### config.mk
export PLATFORM = ihp-sg13g2
export DESIGN_NAME = addsub_sched_ctrl
export DESIGN_NICKNAME = d
export VERILOG_FILES = /design/src/rtl/addsub_sched_ctrl_pkg.sv /design/src/rtl/addsub_sched_ctrl_shared_addsub.sv /design/src/rtl/addsub_sched_ctrl.sv
export SDC_FILE = /design/constraint.sdc
export NUM_CORES = 1
export LEC_CHECK = 0
export ABC_AREA = 0
export BUFFER_PORTS_ARGS = -buffer_cell sg13g2_buf_2
export CORE_UTILIZATION = 60
export CTS_BUF_LIST = sg13g2_buf_8
export DETAILED_ROUTE_END_ITERATION = 7
export PLACE_DENSITY_LB_ADDON = 0.3
export SKIP_LAST_GASP = 1
export SYNTH_ARGS = -nofsm -noshare
export SYNTH_HDL_FRONTEND = slang
export SYNTH_HIERARCHICAL = 1
export SYNTH_SLANG_ARGS = --single-unit
### constraint.sdc
create_clock -name Clk -period 11.05 [get_ports Clk]
set_clock_uncertainty 0.1 [all_clocks]
set_input_delay 3.315 -clock Clk [delete_from_list [all_inputs] [get_ports Clk]]
set_output_delay 3.315 -clock Clk [all_outputs]
set_load 0.02 [all_outputs]
### src/rtl/addsub_sched_ctrl_pkg.sv
// Shared definitions for the scheduled add/sub datapath: state encoding,
// shared-unit op select codes and the default data width.
package addsub_sched_ctrl_pkg;

  localparam int DATAWIDTH_DEFAULT = 32;

  localparam logic OP_ADD = 1'b0;
  localparam logic OP_SUB = 1'b1;

  typedef enum logic [2:0] {
    ST_IDLE  = 3'd0,
    ST_S1    = 3'd1,
    ST_S2    = 3'd2,
    ST_S3    = 3'd3,
    ST_S4    = 3'd4,
    ST_FINAL = 3'd5
  } state_t;

endpackage

### src/rtl/addsub_sched_ctrl_shared_addsub.sv
// Single shared adder/subtractor used once per cycle by the scheduled
// controller; results wrap modulo 2^DATAWIDTH.
module shared_addsub #(
  parameter int DATAWIDTH = 32
) (
  input  logic [DATAWIDTH-1:0] a,
  input  logic [DATAWIDTH-1:0] b,
  input  logic                 op,
  output logic [DATAWIDTH-1:0] y
);

  assign y = op ? (a - b) : (a + b);

endmodule

### src/rtl/addsub_sched_ctrl.sv
// FSMD computing z = (a+b > a+c) ? a+b : a+c and x = (a-b)-c over four
// scheduled steps using one shared add/sub unit and one signed comparator.
module addsub_sched_ctrl
  import addsub_sched_ctrl_pkg::*;
#(
  parameter int DATAWIDTH = DATAWIDTH_DEFAULT
) (
  input  logic                        Clk,
  input  logic                        Rst,
  input  logic                        Start,
  input  logic signed [DATAWIDTH-1:0] a,
  input  logic signed [DATAWIDTH-1:0] b,
  input  logic signed [DATAWIDTH-1:0] c,
  output logic                        Busy,
  output logic                        Done,
  output logic signed [DATAWIDTH-1:0] z,
  output logic signed [DATAWIDTH-1:0] x
);

  state_t state, next_state;

  logic signed [DATAWIDTH-1:0] ra, rb, rc;
  logic signed [DATAWIDTH-1:0] d, e, f;
  logic                        g;

  logic [DATAWIDTH-1:0] alu_a, alu_b, alu_y;
  logic                 alu_op;

  shared_addsub #(.DATAWIDTH(DATAWIDTH)) u_alu (
    .a  (alu_a),
    .b  (alu_b),
    .op (alu_op),
    .y  (alu_y)
  );

  always_ff @(posedge Clk or posedge Rst) begin
    if (Rst) state <= ST_IDLE;
    else     state <= next_state;
  end

  // Operand mux and op select depend only on state; idle states add zeros.
  always_comb begin
    next_state = ST_IDLE;
    alu_a      = '0;
    alu_b      = '0;
    alu_op     = OP_ADD;
    Busy       = 1'b1;
    Done       = 1'b0;
    case (state)
      ST_IDLE: begin
        Busy       = 1'b0;
        next_state = Start ? ST_S1 : ST_IDLE;
      end
      ST_S1: begin
        alu_a      = ra;
        alu_b      = rb;
        next_state = ST_S2;
      end
      ST_S2: begin
        alu_a      = ra;
        alu_b      = rc;
        next_state = ST_S3;
      end
      ST_S3: begin
        alu_a      = ra;
        alu_b      = rb;
        alu_op     = OP_SUB;
        next_state = ST_S4;
      end
      ST_S4: begin
        alu_a      = f;
        alu_b      = rc;
        alu_op     = OP_SUB;
        next_state = ST_FINAL;
      end
      ST_FINAL: begin
        Done       = 1'b1;
        next_state = ST_IDLE;
      end
      default: begin
        Busy       = 1'b0;
        next_state = ST_IDLE;
      end
    endcase
  end

  always_ff @(posedge Clk or posedge Rst) begin
    if (Rst) begin
      ra <= '0;
      rb <= '0;
      rc <= '0;
      d  <= '0;
      e  <= '0;
      f  <= '0;
      g  <= 1'b0;
      z  <= '0;
      x  <= '0;
    end else begin
      case (state)
        ST_IDLE: begin
          if (Start) begin
            ra <= a;
            rb <= b;
            rc <= c;
          end
        end
        ST_S1: d <= alu_y;
        ST_S2: e <= alu_y;
        ST_S3: begin
          f <= alu_y;
          g <= (d > e);
        end
        ST_S4: begin
          x <= alu_y;
          z <= g ? d : e;
        end
        default: ;
      endcase
    end
  end

endmodule

Word-level counts from Yosys, hierarchy flattened

Index checks and enable logic that the tools add are counted.

Memory bits (writable): 0
Output and inout port bits: 66
Input port bits: 99
Register bits after elaboration: 260
Word-level logic and storage cells: 34
Memory bits (read-only): 0
Latch bits: 0
Memories: 0

Equality and inequality tests: 5
Div/mod/pow operators: 0
Magnitude comparators: 1
Shifts and indexed selects: 0
Add/sub/neg operators: 2
$mul: 0
Mux-type cells: 9
Bitwise operators: 0
Reductions and logical operators: 7

Operators by type and width:

| operator                                       | count |
|---|---|
| one-hot mux 32 bit (2 select lines)            | 2 |
| 2-to-1 mux 32 bit                              | 2 |
| adder 32 bit                                   | 1 |
| greater-than comparator 32 bit                 | 1 |
| subtractor 32 bit                              | 1 |
| one-hot mux 3 bit (5 select lines)             | 1 |
| == test 3 x 2 -> 1 bit (second input constant) | 2 |
| == test 3 bit (second input constant)          | 2 |
| OR reduction 2 bit                             | 3 |
| OR reduction 5 bit                             | 1 |
| 2-to-1 mux 1 bit                               | 4 |
| == test 3 x 1 -> 1 bit (second input constant) | 1 |
| zero test 3 bit                                | 1 |
| OR reduction 3 bit                             | 1 |
| AND reduction 2 bit                            | 1 |

Longest topological paths before layout

Gate-level depths: netlist of the first run.

Depth in word-level cells: 5
Gate-level depth with buffers: 29
Mapped depth without buffers: 21

Modules after synthesis

Netlist of the first run, hierarchy kept.

Modules (own cells, without submodules):

| module            | sequential area each (um^2) | times used | cells each | area an instance (um^2) |
|---|---|---|---|---|
| addsub_sched_ctrl | 12,737.1                    | 1          | 955        | 21,028.3 |
| shared_addsub     | 0.0                         | 1          | 522        | 5,542.5 |

Worst setup path before layout of the first run

Ideal clock, no wire load.

Path type: input to register
Start: input port Start
End: register rc[10]
Setup slack: 6.969 ns
Arrival time: 3.859 ns
Required time: 10.828 ns
Library setup time: 0.122 ns
Cell stages on the path: 5
Path buffers: 3
Cells stage by stage: nand3b_1 > buf_2 > buf_4 > buf_4 > mux2_1

Word-level cells in the longest chain between the ends: 1

Ends and longest elaborated chain:

| item                                 | RTL line                 | text |
|---|---|---|
| start: declaration                   | addsub_sched_ctrl.sv:10  | `input logic Start,` |
| AND reduction 2 bit (no source line) | -                        |  |
| end signal: assignment               | addsub_sched_ctrl.sv:91  | `rc <= '0;` |
| end signal: assignment               | addsub_sched_ctrl.sv:104 | `rc <= c;` |
| end: declaration                     | addsub_sched_ctrl.sv:22  | `logic signed [DATAWIDTH-1:0] ra, rb, rc;` |

No other way between the ends.
A chain may end at the register's enable or synchronous reset.

==> metrics.cfg, run 1 <==
[status]
outcome=complete, no violations

[synth]
synth_top_area_share_pct=47.9
ys_ff_latch=260
synth_top_cell_by_area=dfrbpq_1
synthesis.area_um2=26600
synth-compound-area-share_pct=11.4
synthXorXnorAreaFrac_pct=5.74
synth_cell_types=44
synth_area_per_cell_um2=18.0
yosys.area_share.simple_pct=13.3
synthTopCellsByArea=dfrbpq_1 (48%), mux2_1 (15%), xnor2_1 (4.5%)
yosysWarnings=4
synth_comb_area_leader=multiplexers
syn_inst=1477
synth_mux_area_share_pct=15.0
synth_nets=1576
yosys_most_used_dff=dfrbpq_1
ys_seq_area_share_pct=47.9

[critical_path]
critPathLaunchType=primary input
critPathMaxFanout=8
crit_arrival_ns=4.93
critPathKind=in2async
required_ns=11.06
critPathCaptureType=asynchronous set/reset pin

[floorplan]
dieWidth_um=245
fp.dieH_um=245
rows=55
start_util_pct=60.9
coreArea_um2=43600
n_tap_cell=0
ioPinCount=165
die_area_um2=60200

[final_layout]
final_cell_mix=dfrbpq_1 (260), mux2_1 (216), buf_2 (164)
fin_nets=1820
fin_cells=1728
area_growth_pct=9.39
final_common_cell=dfrbpq_1
drive_gt1_share_pct=14.1
fin_area_um2=29100
diodes=0

[route]
dr_wl_metal3_um=22100
dr.pass1.iters=5
metal2_length_um=23700
top_layer=Metal5
drc=0
vias_per_cell=6.48
final_antenna_net_count=0
wl_metal4_um=1420
drtIter0Drc=682
wire_per_inst_um=27.3
finalWirelength_um=47200
vias=11200

[place]
dp_slack_ns=5.83
dp_hpwl_um=38100
place_area_um2=27900
port_buffers=164
place_congestion=0.520
dp_cells=1677

[timing]
clock.fmax_mhz=203
rsz0062_at_grt=no
min_period_ns=4.92
max-slew-margin-rel_pct=85.1
tightest_slew_ns=0.374
final_max_slew_viol_count=0
setup_tns_ns=0
hold_viol_final=0
setup_viol=0
finalCritPeriodShare_pct=44.5
drv_fanout=0
fin_ws_ns=6.13

[flow_run]
maxCapViolations=0

[grt]
grt_overflow=0
grt_pass1_wl_um=74600
grt_pass1_vias=11500
grt_max_degree=9
grt_usage_pct=10.2
antenna_found_initial=0

[clock_network]
cts_max_level=3
cts_buffer_depth=3
cts_sinks=260
clkTransAtPathRegs_ns=0.03
cts_resized=0
cts_tree=built
cts_setup_buffers=0
clock_latency_ns=0.29
cts_inserted_buffers=42
cts_root_buffer=buf_8
ctsHoldBuffers=0

[hold_path]
hold_class=reg2reg

-- cells by family (layout without fill, tap and decap cells) --
| kind of cell | after synthesis | in the layout |
|---|---|---|
| xor gates and xnor gates | 105 | 105 |
| buffers and inverters | 210 | 461 |
| AOI/OAI and AO/OA | 301 | 301 |
| DFF | 260 | 260 |
| muxes | 218 | 218 |
| and+or+nand+nor | 383 | 383 |
-- metrics by stage --
stage | util [%] | hold WS, ns
floorplan | - | 0.190
global placement | 63.9 | 0.173
detailed placement | 63.9 | 0.177
CTS | 66.7 | 0.185
global route | 66.7 | 0.194
finish | 66.7 | 0.182
-- metal layers --
| metal | track usage [%] | vias to the layer above |
|---|---|---|
| Metal5 | 0 | - |
| Metal4 | 0.0503 | 2 |
| Metal3 | 16.9 | 296 |
| Metal2 | 24.5 | 5052 |
| Metal1 | - | 5848 |
-- flip-flops by register name, summed over array words and instances (netlist names) --
name	cells
g	1
rc	32
f	32
x	32
rb	32
ra	32
d	32
e	32
state	3
z	32
-- cell usage after synthesis (6+ instances only) --
master / instances
a21o_1: 9
a21oi_1: 79
a221oi_1: 21
a22oi_1: 78
and2_1: 12
and3_1: 6
and4_1: 7
buf_1: 44
buf_2: 28
buf_4: 9
buf_8: 15
dfrbpq_1: 260
inv_1: 108
mux2_1: 216
nand2_1: 88
nand2b_1: 47
nand3_1: 21
nand4_1: 15
nor2_1: 67
nor2b_1: 48
nor3_1: 20
nor4_1: 11
nor4_2: 8
o21ai_1: 111
or2_1: 8
xnor2_1: 82
xor2_1: 23
-- worst max-delay path, cell delays in order --
cell and delay (ns):
buf_2 0.06, inv_1 0.17, buf_1 0.22, buf_1 0.23, buf_1 0.22, buf_1 0.23
buf_1 0.25, buf_1 0.25
-- area by class of cell --
class | count | area, um^2
clock inverters | 1 | 5.44
flip-flops and latches | 260 | 12700
repair buffers | 298 | 2460
fillers | 2071 | 14500
clock buffers | 50 | 1180
inverters | 112 | 624
multi-input cells | 1007 | 12100
-- worst paths after layout --
kind | start | end | slack [ns] | depth (start not counted)
min in group asynchronous | Rst | f[26] | 3.32 | 2
worst max register to register | state[2] | x[30] | 6.47 | 21
worst min register to register | z[26] | z[26] | 0.18 | 2
max in group Clk | state[2] | x[30] | 6.47 | 21
worst min-delay path | z[26] | z[26] | 0.18 | 2
worst max-delay path | Rst | rb[3] | 6.13 | 8
Power of run 1 is not shown: default switching activity piles up to over one toggle a cycle in this logic, so the estimate is an artifact.
==> run 2: changes to the inputs <==
ABC_AREA = 1   (was 0)
CORE_UTILIZATION = 54   (was 60)
clock period = 4.3 ns   (was 11.05 ns; I/O delays follow)
==> run 2 against run 1 <==
Effect of this change: global-route usage fell by 0.59 points; register-to-register slack worse by 6.1 ns; sequential share of layout area is 1.6 points higher; flip-flop and latch count is the same; wire length is 3.6% lower; synthesized area shrank 6.5%.
==> metrics.cfg, run 2 <==
[status]
outcome=complete, no violations

[final_layout]
diodes=0  ; unchanged
fin_cells=1951  ; +13%
fin_nets=2044  ; +12%
final_cell_mix=nand2_1 (324), dfrbpq_1 (258), o21ai_1 (242)
fin_util_pct=61.9  ; -4.7 points
drive_gt1_share_pct=15.8  ; +1.7 points
final_common_cell=nand2_1
area_growth_pct=13.0

[synth]
ys_ff_latch=260  ; unchanged
synthTopCellsByArea=dfrbpq_1 (51%), nand2_1 (9.5%), o21ai_1 (8.8%)
synth_cell_types=32  ; -27%
synth_top_cell_by_area=dfrbpq_1
yosysWarnings=4  ; unchanged
yosys_most_used_dff=dfrbpq_1
post-synth-top-count-cell=nand2_1
ys_seq_area_share_pct=51.2  ; +3.3 points
syn_inst=1653  ; +12%
synth_area_per_cell_um2=15.0  ; -16%
synthesis.area_um2=24900  ; -6.5%
synth_nets=1752  ; +11%
ys_top_cells_by_count=nand2_1 (327), dfrbpq_1 (260), o21ai_1 (242)
synth_top_area_share_pct=51.2  ; +3.3 points

[route]
vias_per_cell=5.72  ; -12%
drc=0  ; unchanged
finalWirelength_um=45500  ; -3.6%
metal2_length_um=22800  ; -3.9%
wl_metal4_um=1070  ; -24%
final_antenna_net_count=0  ; unchanged
wire_per_inst_um=23.3  ; -15%
vias=11200  ; -0.37%
dr_wl_metal3_um=21600  ; -2.0%
dr.pass1.iters=5  ; unchanged
drtIter0Drc=546  ; -20%

[floorplan]
ioPinCount=165  ; unchanged
dieWidth_um=250  ; +1.7%
coreArea_um2=45300  ; +3.9%
n_tap_cell=0  ; unchanged
start_util_pct=54.8  ; -6.1 points
die_area_um2=62300  ; +3.4%
rows=56  ; +1.8%
fp.dieH_um=250  ; +1.7%

[timing]
clock.fmax_mhz=252
final_max_slew_viol_count=0  ; unchanged
max-slew-margin-rel_pct=84.5  ; -0.55 points
setup_viol=0  ; unchanged
min_period_ns=3.98
hold_viol_final=0  ; unchanged
fin_ws_ns=0.325  ; -5.81 ns
drv_fanout=0  ; unchanged
tightest_slew_ns=0.388  ; +0.0139 ns
finalCritPeriodShare_pct=92.5

[grt]
grt_pass1_vias=11500  ; -0.052%
antenna_found_initial=0  ; unchanged
grt_max_degree=9  ; unchanged
grt_usage_pct=9.58  ; -0.59 points
grt_overflow=0  ; unchanged
grt_pass1_wl_um=72200  ; -3.3%

[clock_network]
clkTransAtPathRegs_ns=0.03  ; about the same
cts_max_level=3  ; unchanged
cts_inserted_buffers=42  ; unchanged
cts_sinks=260  ; unchanged
cts_buffer_depth=3  ; unchanged
cts_root_buffer=buf_8
ctsHoldBuffers=0  ; unchanged
cts_tree=built
clock_latency_ns=0.28  ; about the same

[critical_path]
required_ns=4.34  ; -6.72 ns
critPathCaptureType=flop
cp_slowest_cell=dfrbpq_2
slowest_delay_ns=0.20  ; -0.05 ns
critPathKind=reg2reg
critPathLaunchType=flop
crit_arrival_ns=4.02  ; -0.91 ns
critPathMaxFanout=6  ; -2

[hold_path]
hold_class=reg2reg

[place]
place_congestion=0.532  ; +2.2%
port_buffers=164  ; unchanged
dp_cells=1888  ; +13%
dp_slack_ns=0.187  ; -5.64 ns
dp_hpwl_um=36800  ; -3.3%

[flow_run]
maxCapViolations=0  ; unchanged

run 2: changes by cell type after synthesis, sizes merged, moves of 21 or more:
cell / delta
nand2: +268
mux2: -165
o21ai: +131
nor2: +117
inv: +94
a22oi: -74
nor2b: -39
xnor2: -29
a221oi: -21
buf: -21
run 2: per-layer routing:
layer   track usage (%)  up-vias  share of wire [%]
Metal2             22.0     4908                 50
Metal5                0        -              0.013
Metal1                -     6049                  -
Metal3             16.6      196                 48
Metal4            0.161        4                2.4
run 2: path summary, 6_finish.rpt:
check	start	endpoint	slack (ns)	cells past startpoint
worst min-delay path	e[19]	e[19]	0.19	2
worst max-delay path	state[1]	e[31]	0.32	36
max in group asynchronous	Rst	e[7]	1.94	6
min in group asynchronous	Rst	rb[22]	1.19	2
worst max register to register	state[1]	e[31]	0.32	36
worst min register to register	e[19]	e[19]	0.19	2
run 2: kinds of logic after synthesis:
| logic type | count (synthesis) | share of synthesized area, % |
|---|---|---|
| AO/OA/AOI/OAI | 358 | 13.3 |
| XOR/XNOR | 70 | 4.09 |
| buffers and inverters | 283 | 7.40 |
| flip-flops | 260 | 51.2 |
| multiplexers | 52 | 3.80 |
| AND/OR/NAND/NOR | 630 | 20.1 |
run 2: cell type report:
| type | count | area, um^2 |
|---|---|---|
| repair buffers | 325 | 2680 |
| multi-input cells | 1110 | 10300 |
| clock buffers | 49 | 1160 |
| clock inverters | 1 | 10.9 |
| inverters | 206 | 1190 |
| flip-flops and latches | 260 | 12700 |
| fillers | 2366 | 17200 |
run 2: timing repair:
action	in CTS	in global routing
setup buffers	0	13
setup endpoints to repair	0	33
gates resized for setup	0	13
run 2: critical path: cells and delay by family (launching register included):
family,cells,cell delay [ns]
buffers and inverters,2,0.12
AO/OA/AOI/OAI,4,0.61
AND/OR/NAND/NOR,29,2.62
flip-flops,1,0.20
XOR/XNOR,1,0.18
run 2: stage by stage:
| step | setup TNS (ns) | hold slack (ns) | area [um^2] |
|---|---|---|---|
| after floorplan | 0 | 0.168 | 24900 |
| after global placement | 0 | 0.178 | 26800 |
| after detailed placement | 0 | 0.182 | 26800 |
| after CTS | 0 | 0.192 | 27900 |
| after global routing | -0.201 | 0.204 | 28100 |
| final | 0 | 0.188 | 28100 |
Power of run 2 is left out for the same reason.
==> run 3: changes to the inputs <==
ABC_AREA = not set   (was 1)
CORE_UTILIZATION = 55   (was 54)
==> run 3 against run 2 <==
Effect of this change: cell area is 4.0% higher; sequential share of layout area shrank 1.8 points; die area rose by 4.3%; final cell count is 11% lower; worst hold slack worse by 0.0075 ns; critical path depth is 13 lower; register-to-register slack better by 0.03 ns; fmax up 0.69%; highest routed layer unchanged.
==> metrics.cfg, run 3 (synthesis results as in run 1) <==
[status]
outcome=complete, no violations

[flow_run]
maxCapViolations=0  ; unchanged

[clock_network]
cts_inserted_buffers=42  ; unchanged
cts_root_buffer=buf_8
clkTransAtPathRegs_ns=0.03  ; about the same
cts_sinks=260  ; unchanged
cts_max_level=3  ; unchanged
cts_tree=built
cts_buffer_depth=3  ; unchanged
clock_latency_ns=0.29  ; about the same

[timing]
clock.fmax_mhz=253  ; +0.69%
min_period_ns=3.95  ; -0.0272 ns
setup_tns_ns=0  ; unchanged
setup_viol=0  ; unchanged
drv_fanout=0  ; unchanged
fin_ws_ns=0.352  ; +0.0272 ns
rsz0062_at_grt=no
hold_viol_final=0  ; unchanged
max-slew-margin-rel_pct=77.6  ; -6.9 points
finalCritPeriodShare_pct=91.8  ; -0.63 points
tightest_slew_ns=0.560  ; +0.173 ns
final_max_slew_viol_count=0  ; unchanged

[place]
place_congestion=0.522  ; -1.8%
port_buffers=164  ; unchanged
place_area_um2=28000  ; +4.5%
dp_slack_ns=0.218  ; +0.0303 ns
dp_hpwl_um=39300  ; +6.8%
dp_cells=1686  ; -11%

[final_layout]
final_common_cell=dfrbpq_1
fin_cells=1744  ; -11%
area_growth_pct=9.90
fin_area_um2=29200  ; +4.0%
diodes=0  ; unchanged
final_cell_mix=dfrbpq_1 (260), mux2_1 (216), buf_2 (173)
fin_nets=1836  ; -10%
drive_gt1_share_pct=14.6  ; -1.2 points

[route]
drc=0  ; unchanged
dr.pass1.iters=5  ; unchanged
finalWirelength_um=49300  ; +8.3%
vias_per_cell=6.41  ; +12%
drtIter0Drc=603  ; +10%
wire_per_inst_um=28.3  ; +21%
vias=11200  ; +0.18%
final_antenna_net_count=0  ; unchanged

[critical_path]
crit_arrival_ns=4.01  ; about the same
cp_common_cell=a22oi_1
cp_slowest_cell=dfrbpq_1
critPathKind=reg2reg
path_cells=nor2_2 > and2_1 > or2_1 > buf_2 > a22oi_1 > inv_1 > nor4_2 > buf_2 > and3_2 > buf_1 > a21oi_1 > xnor2_1 > a22oi_1 > o21ai_1 > a221oi_1 > o21ai_1 > a221oi_1 > or4_1 > a22oi_1 > a21o_2 > and4_1 > nor4_2 > mux2_1
required_ns=4.37  ; +0.03 ns
slowest_delay_ns=0.24  ; +0.04 ns
critPathMaxFanout=8  ; +2
critPathLaunchType=flop
critPathCaptureType=flop

[floorplan]
rows=57  ; +1.8%
die_area_um2=64900  ; +4.3%
fp.dieH_um=255  ; +2.1%
n_tap_cell=0  ; unchanged
coreArea_um2=47300  ; +4.3%
dieWidth_um=255  ; +2.1%
ioPinCount=165  ; unchanged
start_util_pct=56.2  ; +1.4 points

[grt]
grt_usage_pct=9.92  ; +0.34 points
grt_max_degree=9  ; unchanged
grt_overflow=0  ; unchanged
antenna_found_initial=0  ; unchanged
grt_pass1_wl_um=77500  ; +7.4%
grt_pass1_vias=11700  ; +1.1%

[hold_path]
hold_class=reg2reg

run 3: area by class of cell:
| class | count | area, um^2 |
|---|---|---|
| sequential | 260 | 12700 |
| inverter | 112 | 626 |
| clock buffer | 50 | 1180 |
| fill | 2383 | 18100 |
| clock inverter | 1 | 5.44 |
| timing repair buffer | 314 | 2590 |
| multi-input combinational | 1007 | 12100 |
run 3: critical path, delay by kind of cell (launching register included):
family	cells	cell delay, ns
AOI/OAI and AO/OA	9	1.35
and+or+nand+nor	8	1.21
buffers and inverters	4	0.59
DFF	1	0.24
xor gates and xnor gates	1	0.18
muxes	1	0.14
run 3: worst paths after layout:
path | startpoint | to | slack (ns) | cells past startpoint
worst max-delay path | state[1] | x[31] | 0.35 | 23
max in group asynchronous | Rst | f[14] | 1.99 | 6
worst min-delay path | z[14] | z[14] | 0.18 | 2
worst max register to register | state[1] | x[31] | 0.35 | 23
worst min register to register | z[14] | z[14] | 0.18 | 2
min in group asynchronous | Rst | ra[27] | 1.20 | 2
run 3: what timing repair did:
| action | CTS | global route |
|---|---|---|
| setup buffers | 0 | 7 |
| hold buffers | 0 | 0 |
| gates resized for setup | 0 | 1 |
| setup endpoints to repair | 0 | 36 |
run 3: metal layers:
metal	vias up	wire (um)	GRT usage, %
Metal5	-	2	0
Metal4	2	1290	0.0133
Metal3	221	23300	16.7
Metal2	5082	24700	23.6
Metal1	5872	-	-
run 3: through the flow:
step | hold WS (ns) | util [%]
after global placement | 0.173 | 59.2
after floorplan | 0.190 | -
after global routing | 0.193 | 61.8
final | 0.181 | 61.8
after CTS | 0.184 | 61.7
after detailed placement | 0.175 | 59.2
Power of run 3 is left out for the same reason.
